File: config.mk
export PLATFORM = asap7
export DESIGN_NAME = bp_perf_counter
export DESIGN_NICKNAME = d
export VERILOG_FILES = /design/src/rtl/bp_perf_counter.sv
export SDC_FILE = /design/constraint.sdc
export NUM_CORES = 1
export LEC_CHECK = 0
export ABC_AREA = 1
export BUFFER_PORTS_ARGS = -buffer_cell BUFx2_ASAP7_75t_R
export CAP_MARGIN = 40
export CORE_ASPECT_RATIO = 0.6
export CORE_MARGIN = 1.5
export CORE_UTILIZATION = 36
export CORNER = TC
export DETAILED_ROUTE_END_ITERATION = 10
export HOLD_SLACK_MARGIN = 2.0
export PLACE_DENSITY = 0.61
export SLEW_MARGIN = 10
export SYNTH_ARGS = -nofsm -noshare
export SYNTH_HDL_FRONTEND = slang
export SYNTH_SLANG_ARGS = --single-unit
File: constraint.sdc
# times in ps, capacitances in fF
create_clock -name clk -period 390 [get_ports clk]
set_input_delay 78 -clock clk [delete_from_list [all_inputs] [get_ports clk]]
set_output_delay 78 -clock clk [all_outputs]
set_load 3 [all_outputs]
File: src/rtl/bp_perf_counter.sv
// bp_perf_counter: branch-prediction performance counters with snapshot stream.
// Eight saturating live counters fed by the retire stage and the redirect pulse.
// A snap_req freezes all eight into shadow registers. The shadows are then sent
// as an 8-beat valid/ready stream.
// Optional feature macro: BP_PERF_REPEAT_MISS_EN builds the repeat-miss history
// and counter 5. Without it, counter 5 is constant 0.
module bp_perf_counter #(
    parameter int CNT_W       = 32,
    parameter int REPEAT_DIST = 4
) (
    input  logic             clk,
    input  logic             rst_n,
    input  logic             retire_valid,
    input  logic [31:0]      retire_inst,
    input  logic             mispredict,
    input  logic [31:0]      mispredict_inst,
    input  logic             stall,
    input  logic             count_en,
    input  logic             clear,
    input  logic             snap_req,
    output logic             busy,
    output logic             out_valid,
    input  logic             out_ready,
    output logic [2:0]       out_idx,
    output logic [CNT_W-1:0] out_data,
    output logic             out_last
);

    localparam logic [CNT_W-1:0] ONE = {{(CNT_W-1){1'b0}}, 1'b1};

    typedef enum logic {
        IDLE = 1'b0,
        SEND = 1'b1
    } state_e;

    state_e           state_q, state_d;
    logic [2:0]       idx_q, idx_d;
    logic             snap_load;
    logic [CNT_W-1:0] cnt_q    [8];
    logic [CNT_W-1:0] cnt_d    [8];
    logic [CNT_W-1:0] shadow_q [8];
    logic [CNT_W-1:0] shadow_d [8];
    logic [7:0]       inc;
    logic             rpt_hit;
    logic             is_cond;
    logic             is_jump;
    logic             unused_bits;

    assign is_cond = (retire_inst[6:0] == 7'b1100011);
    assign is_jump = (retire_inst[6:0] == 7'b1101111) || (retire_inst[6:0] == 7'b1100111);

`ifdef BP_PERF_REPEAT_MISS_EN
    logic        hist_vld_q  [REPEAT_DIST];
    logic [31:0] hist_inst_q [REPEAT_DIST];

    // History of {mispredict, inst}; shifts every cycle so distance is in clock cycles
    always_ff @(posedge clk or negedge rst_n) begin
        if (!rst_n) begin
            for (int i = 0; i < REPEAT_DIST; i++) begin
                hist_vld_q[i]  <= 1'b0;
                hist_inst_q[i] <= '0;
            end
        end else begin
            hist_vld_q[0]  <= mispredict;
            hist_inst_q[0] <= mispredict_inst;
            for (int i = 1; i < REPEAT_DIST; i++) begin
                hist_vld_q[i]  <= hist_vld_q[i-1];
                hist_inst_q[i] <= hist_inst_q[i-1];
            end
        end
    end

    // Oldest history entry holds the value from exactly REPEAT_DIST cycles ago
    assign rpt_hit = mispredict && hist_vld_q[REPEAT_DIST-1]
                     && (hist_inst_q[REPEAT_DIST-1] == mispredict_inst);
    assign unused_bits = ^retire_inst[31:7];
`else
    assign rpt_hit     = 1'b0;
    assign unused_bits = ^{retire_inst[31:7], mispredict_inst};
`endif

    assign inc[0] = 1'b1;
    assign inc[1] = retire_valid;
    assign inc[2] = retire_valid && (is_cond || is_jump);
    assign inc[3] = retire_valid && is_cond;
    assign inc[4] = mispredict;
    assign inc[5] = rpt_hit;
    assign inc[6] = stall;
    assign inc[7] = retire_valid && is_jump;

    // Live counter next state: clear wins, otherwise saturating increment under count_en
    always_comb begin
        for (int i = 0; i < 8; i++) begin
            cnt_d[i] = cnt_q[i];
        end
        if (clear) begin
            for (int i = 0; i < 8; i++) begin
                cnt_d[i] = '0;
            end
        end else if (count_en) begin
            for (int i = 0; i < 8; i++) begin
                if (inc[i] && (cnt_q[i] != {CNT_W{1'b1}})) begin
                    cnt_d[i] = cnt_q[i] + ONE;
                end
            end
        end
`ifndef BP_PERF_REPEAT_MISS_EN
        cnt_d[5] = '0;
`endif
    end

    // Live counter and shadow registers
    always_ff @(posedge clk or negedge rst_n) begin
        if (!rst_n) begin
            for (int i = 0; i < 8; i++) begin
                cnt_q[i]    <= '0;
                shadow_q[i] <= '0;
            end
        end else begin
            for (int i = 0; i < 8; i++) begin
                cnt_q[i]    <= cnt_d[i];
                shadow_q[i] <= shadow_d[i];
            end
        end
    end

    // Shadows capture pre-edge live values, so snap-cycle events are excluded
    always_comb begin
        for (int i = 0; i < 8; i++) begin
            shadow_d[i] = snap_load ? cnt_q[i] : shadow_q[i];
        end
    end

    // Stream FSM next state: accept snapshot in IDLE, walk indices in SEND
    always_comb begin
        state_d   = state_q;
        idx_d     = idx_q;
        snap_load = 1'b0;
        case (state_q)
            IDLE: begin
                if (snap_req) begin
                    state_d   = SEND;
                    idx_d     = 3'd0;
                    snap_load = 1'b1;
                end
            end
            SEND: begin
                if (out_ready) begin
                    if (idx_q == 3'd7) begin
                        state_d = IDLE;
                    end else begin
                        idx_d = idx_q + 3'd1;
                    end
                end
            end
            default: state_d = IDLE;
        endcase
    end

    // Stream FSM state register; async reset aborts any stream in flight
    always_ff @(posedge clk or negedge rst_n) begin
        if (!rst_n) begin
            state_q <= IDLE;
            idx_q   <= 3'd0;
        end else begin
            state_q <= state_d;
            idx_q   <= idx_d;
        end
    end

    assign busy      = (state_q == SEND);
    assign out_valid = (state_q == SEND);
    assign out_idx   = (state_q == SEND) ? idx_q : 3'd0;
    assign out_data  = (state_q == SEND) ? shadow_q[idx_q] : '0;
    assign out_last  = (state_q == SEND) && (idx_q == 3'd7);

endmodule

## Yosys cells after proc, flatten, opt, wreduce, memory -nomap -nowiden

Cells that the tools add are included.

- Multiplexer cells: 23
- Reductions and logical operators: 28
- Equality and inequality tests: 14
- Bitwise operators: 2
- Magnitude comparators: 1
- Add/sub/neg operators: 8

Operator list:

| cell | number |
|---|---|
| 256-bit 2-to-1 mux | 2 |
| 32-bit 2-to-1 mux | 10 |
| 32-bit by 1-bit adder with 32-bit output (second input constant) | 7 |
| 32-bit != test (second input constant) | 7 |
| 32-bit binary-select mux with 3-bit select | 1 |
| 7-bit equality test (second input constant) | 3 |
| 2-bit nonzero test | 8 |
| 2-bit AND reduction | 7 |
| 3-bit 2-to-1 mux | 4 |
| 1-bit logical AND | 10 |
| 2-bit != test (second input constant) | 3 |
| 3-bit one-hot mux with 2 select lines | 1 |
| 4-bit greater-or-equal comparator (second input constant) | 1 |
| 1-bit 2-to-1 mux | 4 |
| 3-bit NOT with 4-bit output | 1 |
| 3-bit by 1-bit adder with 3-bit output (second input constant) | 1 |
| 3-bit equality test (second input constant) | 1 |
| 3-bit AND reduction | 1 |
| 1-bit logical OR | 2 |
| 1-bit one-hot mux with 2 select lines | 1 |
| 1-bit NOT | 1 |

- Flip-flop bits (word level): 452
- Bits of input ports: 73

## Depth between registers and ports, before layout

Gate-level depths: netlist of run 1.

- Depth after elaboration: 8
- Depth in mapped cells: 11
- Mapped depth without buffers: 10

## Worst setup path before layout of run 1

OpenSTA, ideal clock, no wires.

- Kind: register to output
- Start point: register idx_q[0]
- End point: output port out_data[3]
- Stages on the path, launching flop included: 8
- Required time: 312.0 ps
- Slack: 55.1 ps
- Data arrival time: 256.9 ps
- Path through: DFFASRHQNx1 > BUFx2 > INVx1 > NOR2x1 > INVx1 > BUFx2 > OA211x2 > AOI211x1

- Cells in the longest elaborated chain, start to end: 5

Ends and longest elaborated chain:

| what | RTL line | text |
|---|---|---|
| start: declaration | 37 | `logic [2:0] idx_q, idx_d;` |
| start signal: assignment | 167 | `idx_q <= idx_d;` |
| 3-bit NOT with 4-bit output (not written as such) | 174 | `assign out_data = (state_q == SEND) ? shadow_q[idx_q] : '0;` |
| 32-bit binary-select mux with 3-bit select | 174 |  |
| 32-bit 2-to-1 mux (not written as such) (2 in a row) | 174 |  |
| 32-bit 2-to-1 mux | 174 |  |
| end: declaration | 25 | `output logic [CNT_W-1:0] out_data,` |

No other way between the ends. The select of a mux whose other input is x is not followed.

## Final worst setup path of run 1

- Start point: register idx_q[1]
- End point: output port out_data[13]

Same word-level chain as after synthesis.

==> out/metrics.yaml, run 1 <==
max_freq_mhz: 2270
power_per_cell_area_mw_per_mm2: 11300
final_util_pct: 40.5
fin_crit_ps: 440
drtPass1Iterations: 4
maxSlewViolCount: 0
power_mw: 5.26
rsz0062_at_grt: "true"
critical_path_class: "reg2out"
grt_usage_pct: 8.96
relSlewSlack_pct: 30.1
endpoint_kind: "primary output"
r2r_slack_ps: 31
power_switching_mw: 2.03
avgSynthCellArea_sq_um: 0.135
core_sq_mm: 0.00115
cts_tree: "built"
drt-m2-wl_um: 4780
syn_inst: 3080
dp_hpwl_um: 7960
status: "complete, but fails checks"
first_global_vias: 24397
route.m4.wl_um: 1250
maxCapViolCount: 0
start_kind: "flop"
grt_pass1_wl_um: 15500
wl_per_cell_um: 2.77
drc: 0
leakagePower_nw: 318
setup_viol: 32
drive_gt1_share_pct: 15.5
cts_inserted_buffers: 25
synth.distinct_cells: 34
p_clk_share_pct: 22.7
fin_nets: 3654
fp-row-count: 97
placed_area_sq_um: 446
syn_area_sq_um: 415
diodes: 0
hold_class: "in2reg"
cts_sinks: 452
via_per_inst: 7.77
arrival_ps: 362
swShare_pct: 38.7
htree_levels: 1
die_area_sq_mm: 0.00137
path_max_fanout: 6
gp_congestion: 0.602
yosys_warnings: 1
tightest_slew_ps: 224
intPower_mw: 3.22
syn_to_final_growth_pct: 12.0
clockBufferDepth: 3
dp_slack_ps: 18.9
fin_skew_ps: 11.2
fp.dieW_um: 46.9
clk_pin_slew_ps: 19
fin_area_sq_um: 465
dieHeight_um: 29.3
worstPathRequired_ps: 312
grt_overflow: 0
ios: 111
insertion_delay_ps: 89
wl_m3_um: 4460
hold_viol: 0
wl_um: 10600
finalCritPeriodShare_pct: 113
p_comb_share_pct: 42.5
timing.final.ws_setup_ps: -50.3
drt_iter0_markers: 734
seqPwrFrac_pct: 34.8
numPortBuffers: 53
ys_seq_area_share_pct: 41.3
route.antenna.remaining_nets: 0
root_buffer: "BUFx16f"
violations: "setup timing"
grt_max_degree: 78
start_util_pct: 36.2
vdd_drop_max_mv: 6.68
vias: 29842
ys_seq_elements: 452
[power by group through the flow]
| stage | clock, mW | combinational, mW | sequential (mW) |
|---|---|---|---|
| floorplan | 0 | 1.56 | 1.76 |
| global placement | 0 | 2.00 | 1.85 |
| detailed placement | 0 | 2.01 | 1.84 |
| CTS | 1.20 | 2.17 | 1.82 |
| global route | 1.24 | 2.32 | 1.84 |
| finish | 1.19 | 2.23 | 1.83 |
[critical path, stage by stage, from the launching register on]
cell and delay, ps:
DFFASRHQNx1 70, BUFx3 30, INVx5 14, BUFx6f 22, OR3x1 27, OA211x2 42
AO21x1 26, NOR2x1 18, BUFx3 24
[through the flow]
step                      hold slack [ps]  setup TNS [ps]  std cells
final                                6.63           -1398       3841
after global routing                 3.23           -1709       3841
after CTS                            2.02           -1343       3833
after detailed placement             57.8               0       3772
after global placement               57.0               0       3771
after floorplan                      55.1               0       3531
[Yosys cell counts (all sizes together)]
cell type	instances	area share [%]
NOR2	544	12
DFFASRHQN	452	41
NAND2	350	7.5
INV	306	3.2
AO21	233	4.9
OAI21	219	6.1
BUF	167	3.1
AOI21	149	4.2
OA21	149	3.7
AND3	118	2.5
NAND3	86	3.3
OR3	68	1.4
AND2	65	1.4
NOR3	32	1.2
XOR2	29	1.1
AND4	27	0.66
AOI22	24	0.84
OA211	23	0.65
AOI211	18	0.76
OR2	11	0.23
OR4	5	0.12
AO22	1	0.032
AO31	1	0.056
AOI221	1	0.049
OA22	1	0.035
TIEHI	1	0.011
[flip-flops by register name (all words and copies together) (netlist names)]
signal,cells
cnt_q,224
shadow_q,224
idx_q,3
busy,1
[cell usage in the layout (no fill, tap or decap), types with 6 or more instances in the layout]
| cell | synthesis | routed |
|---|---|---|
| OA21x2 | 149 | 149 |
| XOR2x2 | 29 | 29 |
| INVx1 | 301 | 295 |
| BUFx24 | 0 | 22 |
| NAND2x1 | 339 | 339 |
| INVx3 | 1 | 9 |
| OA211x2 | 23 | 23 |
| AO21x1 | 233 | 224 |
| AO21x2 | 0 | 9 |
| BUFx2 | 139 | 26 |
| BUFx12f | 0 | 6 |
| BUFx16f | 0 | 6 |
| DFFASRHQNx1 | 452 | 452 |
| AND2x2 | 65 | 64 |
| OR3x1 | 68 | 68 |
| AND4x1 | 27 | 27 |
| NAND2x2 | 11 | 11 |
| NOR2x1 | 535 | 530 |
| OAI21x1 | 219 | 219 |
| AOI22x1 | 24 | 24 |
| TIEHIx1 | 1 | 452 |
| OR2x2 | 11 | 11 |
| BUFx6f | 2 | 44 |
| AOI21x1 | 149 | 149 |
| AND3x1 | 118 | 118 |
| BUFx3 | 21 | 101 |
| AOI211x1 | 18 | 18 |
| NOR3x1 | 32 | 32 |
| NOR2x2 | 9 | 14 |
| NAND3x1 | 86 | 86 |
[cells by family (layout without fill, tap and decap cells)]
family | Yosys count | after routing | synth area share (%)
AND/OR/NAND/NOR | 1306 | 1306 | 30.0
AO/OA/AOI/OAI | 819 | 819 | 21.3
buffers and inverters | 473 | 540 | 6.33
flip-flops | 452 | 452 | 41.3
XOR/XNOR | 29 | 29 | 1.12
other | 1 | 452 | 0.0105
[worst paths after layout]
kind / start / end / cells after the start
min in group asynchronous: rst_n / cnt_q[59] / 2
min reg2reg: shadow_q[204] / shadow_q[204] / 1
max: idx_q[1] / out_data[13] / 8
min: out_ready / busy / 2
max in group asynchronous: rst_n / shadow_q[150] / 3
max reg2reg: cnt_q[224] / cnt_q[254] / 8
[cell type report]
cell class	count	area [sq um]
clock buffers	29	11.1
clock inverters	15	2.29
fillers	5532	682
inverters	306	13.7
multi-input cells	2154	218
flip-flops and latches	452	171
well taps	243	7.09
tie cells	452	19.8
repair buffers	190	21.5
[layer usage]
layer	vias to the layer above	GRT usage (%)
M1	10588	-
M2	17164	25.8
M3	1973	15.2
M4	115	2.46
M5	2	0.795
M6	0	0
M7	-	0
[what timing repair did]
item,4_1_cts,5_1_grt
gates cloned,7,7
resized for setup,79,24
setup buffers,8,1
endpoints found under the hold margin,26,0
hold buffers,2,0
pin swaps,6,15
setup endpoints to repair,32,32
Note: power is estimated with default switching activity, not from simulation.
==> inputs of run 2 (changes only) <==
Settings changed: CTS_BUF_LIST set to BUFx4_ASAP7_75t_R BUFx8_ASAP7_75t_R.
==> out/metrics.yaml, run 2 (synthesized netlist as in run 1, its figures left out) <==
wl_m3_um: 4470  # +0.16%
arrival_ps: 372  # +10 ps
drt-m2-wl_um: 4830  # +1.1%
reg2reg_depth: 10  # +2
finalCritPeriodShare_pct: 115  # +2.6 points
route.m4.wl_um: 1240  # -0.24%
grt_usage_pct: 9.15  # +0.19 points
numPortBuffers: 53  # unchanged
grt_overflow: 0  # unchanged
setup_viol: 32  # unchanged
drtPass1Iterations: 4  # unchanged
mostFrequentLayoutCells: "NOR2x1 (529), DFFASRHQNx1 (452), TIEHIx1 (452)"
drive_gt1_share_pct: 16.8  # +1.3 points
htree_levels: 2  # +1
grt_max_degree: 78  # unchanged
start_kind: "flop"
tns_ps: -1714  # -316 ps
critical_path_class: "reg2out"
place_inst: 3772  # unchanged
largestRegisters: "cnt_q: 224 flops, shadow_q: 224 flops, idx_q: 3 flops"
die_area_sq_mm: 0.00137  # unchanged
wl_um: 10700  # +0.76%
hold_class: "in2reg"
gp_congestion: 0.602  # unchanged
fin_cells: 3894  # +1.4%
dieHeight_um: 29.3  # unchanged
leakagePower_nw: 319  # +0.24%
grt_pass1_wl_um: 15700  # +1.4%
drt_iter0_markers: 812  # +11%
maxCapViolCount: 0  # unchanged
hold_depth: 3  # +1
rsz0062_at_grt: "true"
whs_ps: 18.0  # +11.4 ps
ios: 111  # unchanged
status: "complete, but fails checks"
violations: "setup timing"
root_buffer: "BUFx8"
vias: 30077  # +0.79%
cts_inserted_buffers: 53  # +110%
core_sq_mm: 0.00115  # unchanged
clk_pin_slew_ps: 16  # -3 ps
fin_nets: 3688  # +0.93%
worst_hold_path.endpoint: "busy"
route.antenna.remaining_nets: 0  # unchanged
max_freq_mhz: 2220  # -2.2%
timing.final.ws_setup_ps: -60.3  # -10.0 ps
start_util_pct: 36.2  # unchanged
insertion_delay_ps: 95  # +6 ps
endpoint_kind: "primary output"
first_global_vias: 24664  # +1.1%
syn_to_final_growth_pct: 12.3
power_mw: 5.27  # +0.21%
r2r_end: "cnt_q[61]"
diodes: 0  # unchanged
hold_viol: 0  # unchanged
drc: 0  # unchanged
clockBufferDepth: 3  # unchanged
wl_per_cell_um: 2.75  # -0.61%
dp_slack_ps: 18.9  # unchanged
power_per_cell_area_mw_per_mm2: 11300  # -0.13%
fp-row-count: 97  # unchanged
tightest_slew_ps: 202  # -21.6 ps
fp.dieW_um: 46.9  # unchanged
cts_tree: "built"
final_common_cell: "NOR2x1"
cp-startpoint: "idx_q[0]"
cts_sinks: 452  # unchanged
dp_hpwl_um: 7960  # unchanged
maxSlewViolCount: 0  # unchanged
relSlewSlack_pct: 36.8  # +6.7 points
path_max_fanout: 58  # +52
worstHoldStart: "out_ready"
fin_crit_ps: 450  # +10.0 ps
via_per_inst: 7.72  # -0.58%
r2r_slack_ps: 27  # -3 ps
fin_skew_ps: 7.63  # -3.57 ps
worstPathRequired_ps: 312  # about the same
vdd_drop_max_mv: 5.66  # -15%
timing.rr.start: "cnt_q[33]"
## run 2: changes by cell type in the layout (fill, tap and decap cells not counted), moves of 6 or more
cell,change
BUFx8,+63
BUFx24,-22
BUFx4,+15
INVx2,+7
BUFx12f,+6
## run 2: layout make-up
type | instances | area (sq um)
clock inverter | 10 | 0.642
inverter | 306 | 13.7
fill | 5566 | 680
tie | 452 | 19.8
sequential | 452 | 171
timing repair buffer | 196 | 22.6
multi-input combinational | 2154 | 218
tap | 243 | 7.09
clock buffer | 81 | 13.2
## run 2: worst max-delay path, cell delays in order (launching register included)
cell         delay (ps)
DFFASRHQNx1          60
BUFx3                24
INVx3                11
BUFx16f              24
OR3x1                50
AND4x1               21
AOI211x1             24
BUFx3                30
## run 2: what timing repair did
item                                   in CTS  in global routing
hold buffers                                4                  0
setup buffers                              13                  2
pin swaps                                  24                 14
endpoints found under the hold margin      27                  0
gates resized for setup                   108                 13
cloned                                     12                  1
setup endpoints to repair                  32                 32
## run 2: per-stage QoR
step / util, % / area, sq um
after floorplan: - / 435
after global placement: 38.9 / 446
after detailed placement: 38.9 / 446
after CTS: 40.6 / 466
after global routing: 40.7 / 467
final: 40.7 / 467
## run 2: worst max path at each step
stage / to / cells past startpoint / slack (ps)
floorplan: out_data[3] / 7 / 55
CTS: out_data[27] / 10 / -61
global placement: out_data[11] / 7 / 20
finish: out_data[20] / 7 / -60
detailed placement: out_data[11] / 7 / 19
global route: out_data[7] / 10 / -72
## run 2: where the power goes
group	switching (mW)	internal (mW)	total [mW]	leakage [nW]
clock network	0.518	0.648	1.17	18.3
logic	1.21	1.06	2.27	231
registers	0.306	1.53	1.83	69.6
## run 2: layer usage
metal | up-vias | track usage, % | share of wire (%)
M7 | - | 0 | 0
M6 | 0 | 0.0571 | 0.065
M5 | 4 | 1.07 | 1.5
M4 | 152 | 2.77 | 12
M3 | 1990 | 15.2 | 42
M2 | 17256 | 26.2 | 45
M1 | 10675 | - | -
==> inputs of run 3 (changes only) <==
Settings changed: CELL_PAD_IN_SITES_DETAIL_PLACEMENT set to 0, CELL_PAD_IN_SITES_GLOBAL_PLACEMENT set to 1, PLACE_DENSITY 0.61 to 0.7.
==> out/metrics.yaml, run 3 (synthesized netlist as in run 1, its figures left out) <==
tns_ps: -1538  # +176 ps
violations: "setup timing"
worstPathRequired_ps: 312  # about the same
syn_to_final_growth_pct: 12.2
core_sq_mm: 0.00115  # unchanged
setup_viol: 32  # unchanged
route.antenna.remaining_nets: 0  # unchanged
leakagePower_nw: 317  # -0.44%
drt_iter0_markers: 691  # -15%
clk_pin_slew_ps: 17  # about the same
fin_nets: 3683  # -0.14%
wl_um: 10900  # +1.8%
diodes: 0  # unchanged
final_common_cell: "NOR2x1"
fin_crit_ps: 444  # -6.38 ps
fp.dieW_um: 46.9  # unchanged
relSlewSlack_pct: 51.6  # +15 points
drc: 0  # unchanged
grt_usage_pct: 9.28  # +0.13 points
vias: 29925  # -0.51%
rsz0062_at_grt: "true"
insertion_delay_ps: 94  # -2 ps
grt_max_degree: 100  # +28%
critical_path_class: "reg2out"
drt-m2-wl_um: 5050  # +4.4%
critPathTopFamily: "compound AO/OA/AOI/OAI gates"
first_global_vias: 24823  # +0.64%
status: "complete, but fails checks"
start_util_pct: 36.2  # unchanged
route.m4.wl_um: 1130  # -9.1%
path_max_fanout: 8  # -86%
max_stage_delay_ps: 67  # +8 ps
clockBufferDepth: 3  # unchanged
power_mw: 5.22  # -0.84%
dieHeight_um: 29.3  # unchanged
root_buffer: "BUFx8"
gp_congestion: 0.593  # -1.5%
dp_hpwl_um: 8030  # +0.91%
timing.final.ws_setup_ps: -53.9  # +6.38 ps
drive_gt1_share_pct: 16.8  # -0.027 points
ios: 111  # unchanged
maxCapViolCount: 0  # unchanged
tightest_slew_ps: 155  # -47.2 ps
hold_viol: 0  # unchanged
cts_tree: "built"
crit_buf_inv: 4  # unchanged
endpoint_kind: "primary output"
htree_levels: 2  # unchanged
hold_class: "in2async"
cts_sinks: 452  # unchanged
drtPass1Iterations: 6  # +2
numPortBuffers: 53  # unchanged
grt_overflow: 0  # unchanged
power_per_cell_area_mw_per_mm2: 11200  # -0.72%
die_area_sq_mm: 0.00137  # unchanged
grt_pass1_wl_um: 15900  # +1.2%
start_kind: "flop"
finalCritPeriodShare_pct: 114  # -1.6 points
cts_inserted_buffers: 53  # unchanged
wl_m3_um: 4580  # +2.5%
cp_cell_sequence: "BUFx3 -> INVx5 -> BUFx12f -> AO21x1 -> AO21x1 -> OA211x2 -> NOR2x1 -> BUFx3"
fin_skew_ps: 7.86  # +0.226 ps
wl_per_cell_um: 2.80  # +1.8%
mostFrequentLayoutCells: "NOR2x1 (530), DFFASRHQNx1 (452), TIEHIx1 (452)"
max_freq_mhz: 2250  # +1.4%
largestRegisters: "cnt_q: 224 flops, shadow_q: 224 flops, idx_q: 3 flops"
crit_slowest_cell: "DFFASRHQNx1"
arrival_ps: 366  # -6 ps
via_per_inst: 7.68  # -0.51%
maxSlewViolCount: 0  # unchanged
fp-row-count: 97  # unchanged
vdd_drop_max_mv: 5.30  # -6.4%
[run 3: cell types whose count changed in the layout (fill, tap and decap cells not counted), moves of 3 or more]
cell | before | now
BUFx4f | 0 | 4
INVx2 | 11 | 18
BUFx4 | 16 | 12
BUFx6f | 46 | 43
BUFx3 | 105 | 101
BUFx10 | 4 | 7
BUFx12f | 12 | 4
[run 3: cell type report]
cell class	instances	area, sq um
Clock buffer	77	12.7
Clock inverter	19	1.20
Fill cell	5765	681
Inverter	306	13.7
Multi-Input combinational cell	2154	218
Sequential cell	452	171
Tap cell	243	7.09
Tie cell	452	19.8
Timing Repair Buffer	191	22.1
[run 3: worst register-to-register path: cells and delay by family, from the launching register on]
family | cells | stage delay (ps)
AOI/OAI and AO/OA | 2 | 81
buffers and inverters | 1 | 41
DFF | 1 | 79
and+or+nand+nor | 5 | 150
[run 3: what timing repair did]
| item | 4_1_cts | 5_1_grt |
|---|---|---|
| pin swaps | 10 | 18 |
| endpoints found under the hold margin | 13 | 9 |
| gates cloned | 8 | 4 |
| endpoints found under the setup margin | 33 | 33 |
| setup buffers | 6 | 5 |
| resized for setup | 81 | 20 |
| hold buffers | 2 | 1 |
[run 3: routing by layer]
metal  global-route usage (%)  part of all wire, %  vias up
M2                       26.6                   46    17273
M1                          -                    -    10670
M4                       2.37                   10      155
M3                       15.8                   42     1827
M7                          0                    0        -
M6                          0                    0        0
M5                       1.04                  1.4        0
[run 3: where the power goes]
| group | internal (mW) | switching (mW) | total, mW |
|---|---|---|---|
| combinational | 1.03 | 1.21 | 2.24 |
| clock | 0.633 | 0.534 | 1.17 |
| sequential | 1.53 | 0.291 | 1.82 |
[run 3: per-stage QoR]
stage | utilization (%) | instance area (sq um) | instances | hold slack (ps) | setup slack (ps)
2_1_floorplan | - | 435 | 3531 | 55.1 | 55.1
3_3_place_gp | 38.9 | 446 | 3770 | 57.0 | 27.4
3_5_place_dp | 38.9 | 446 | 3771 | 57.2 | 24.2
4_1_cts | 40.4 | 464 | 3883 | 4.46 | -57.8
5_1_grt | 40.6 | 466 | 3894 | 7.98 | -66.9
6_report | 40.6 | 466 | 3894 | 16.3 | -53.9
[run 3: path summary, 6_finish.rpt]
kind / start / endpoint / slack [ps] / cells after the start
min in group clk: out_ready / busy / 18 / 3
max in group asynchronous: rst_n / cnt_q[145] / 175 / 5
max reg2reg: cnt_q[0] / cnt_q[12] / 23 / 8
max: idx_q[1] / out_data[28] / -54 / 8
min: rst_n / cnt_q[58] / 16 / 3
min reg2reg: shadow_q[179] / shadow_q[179] / 57 / 1
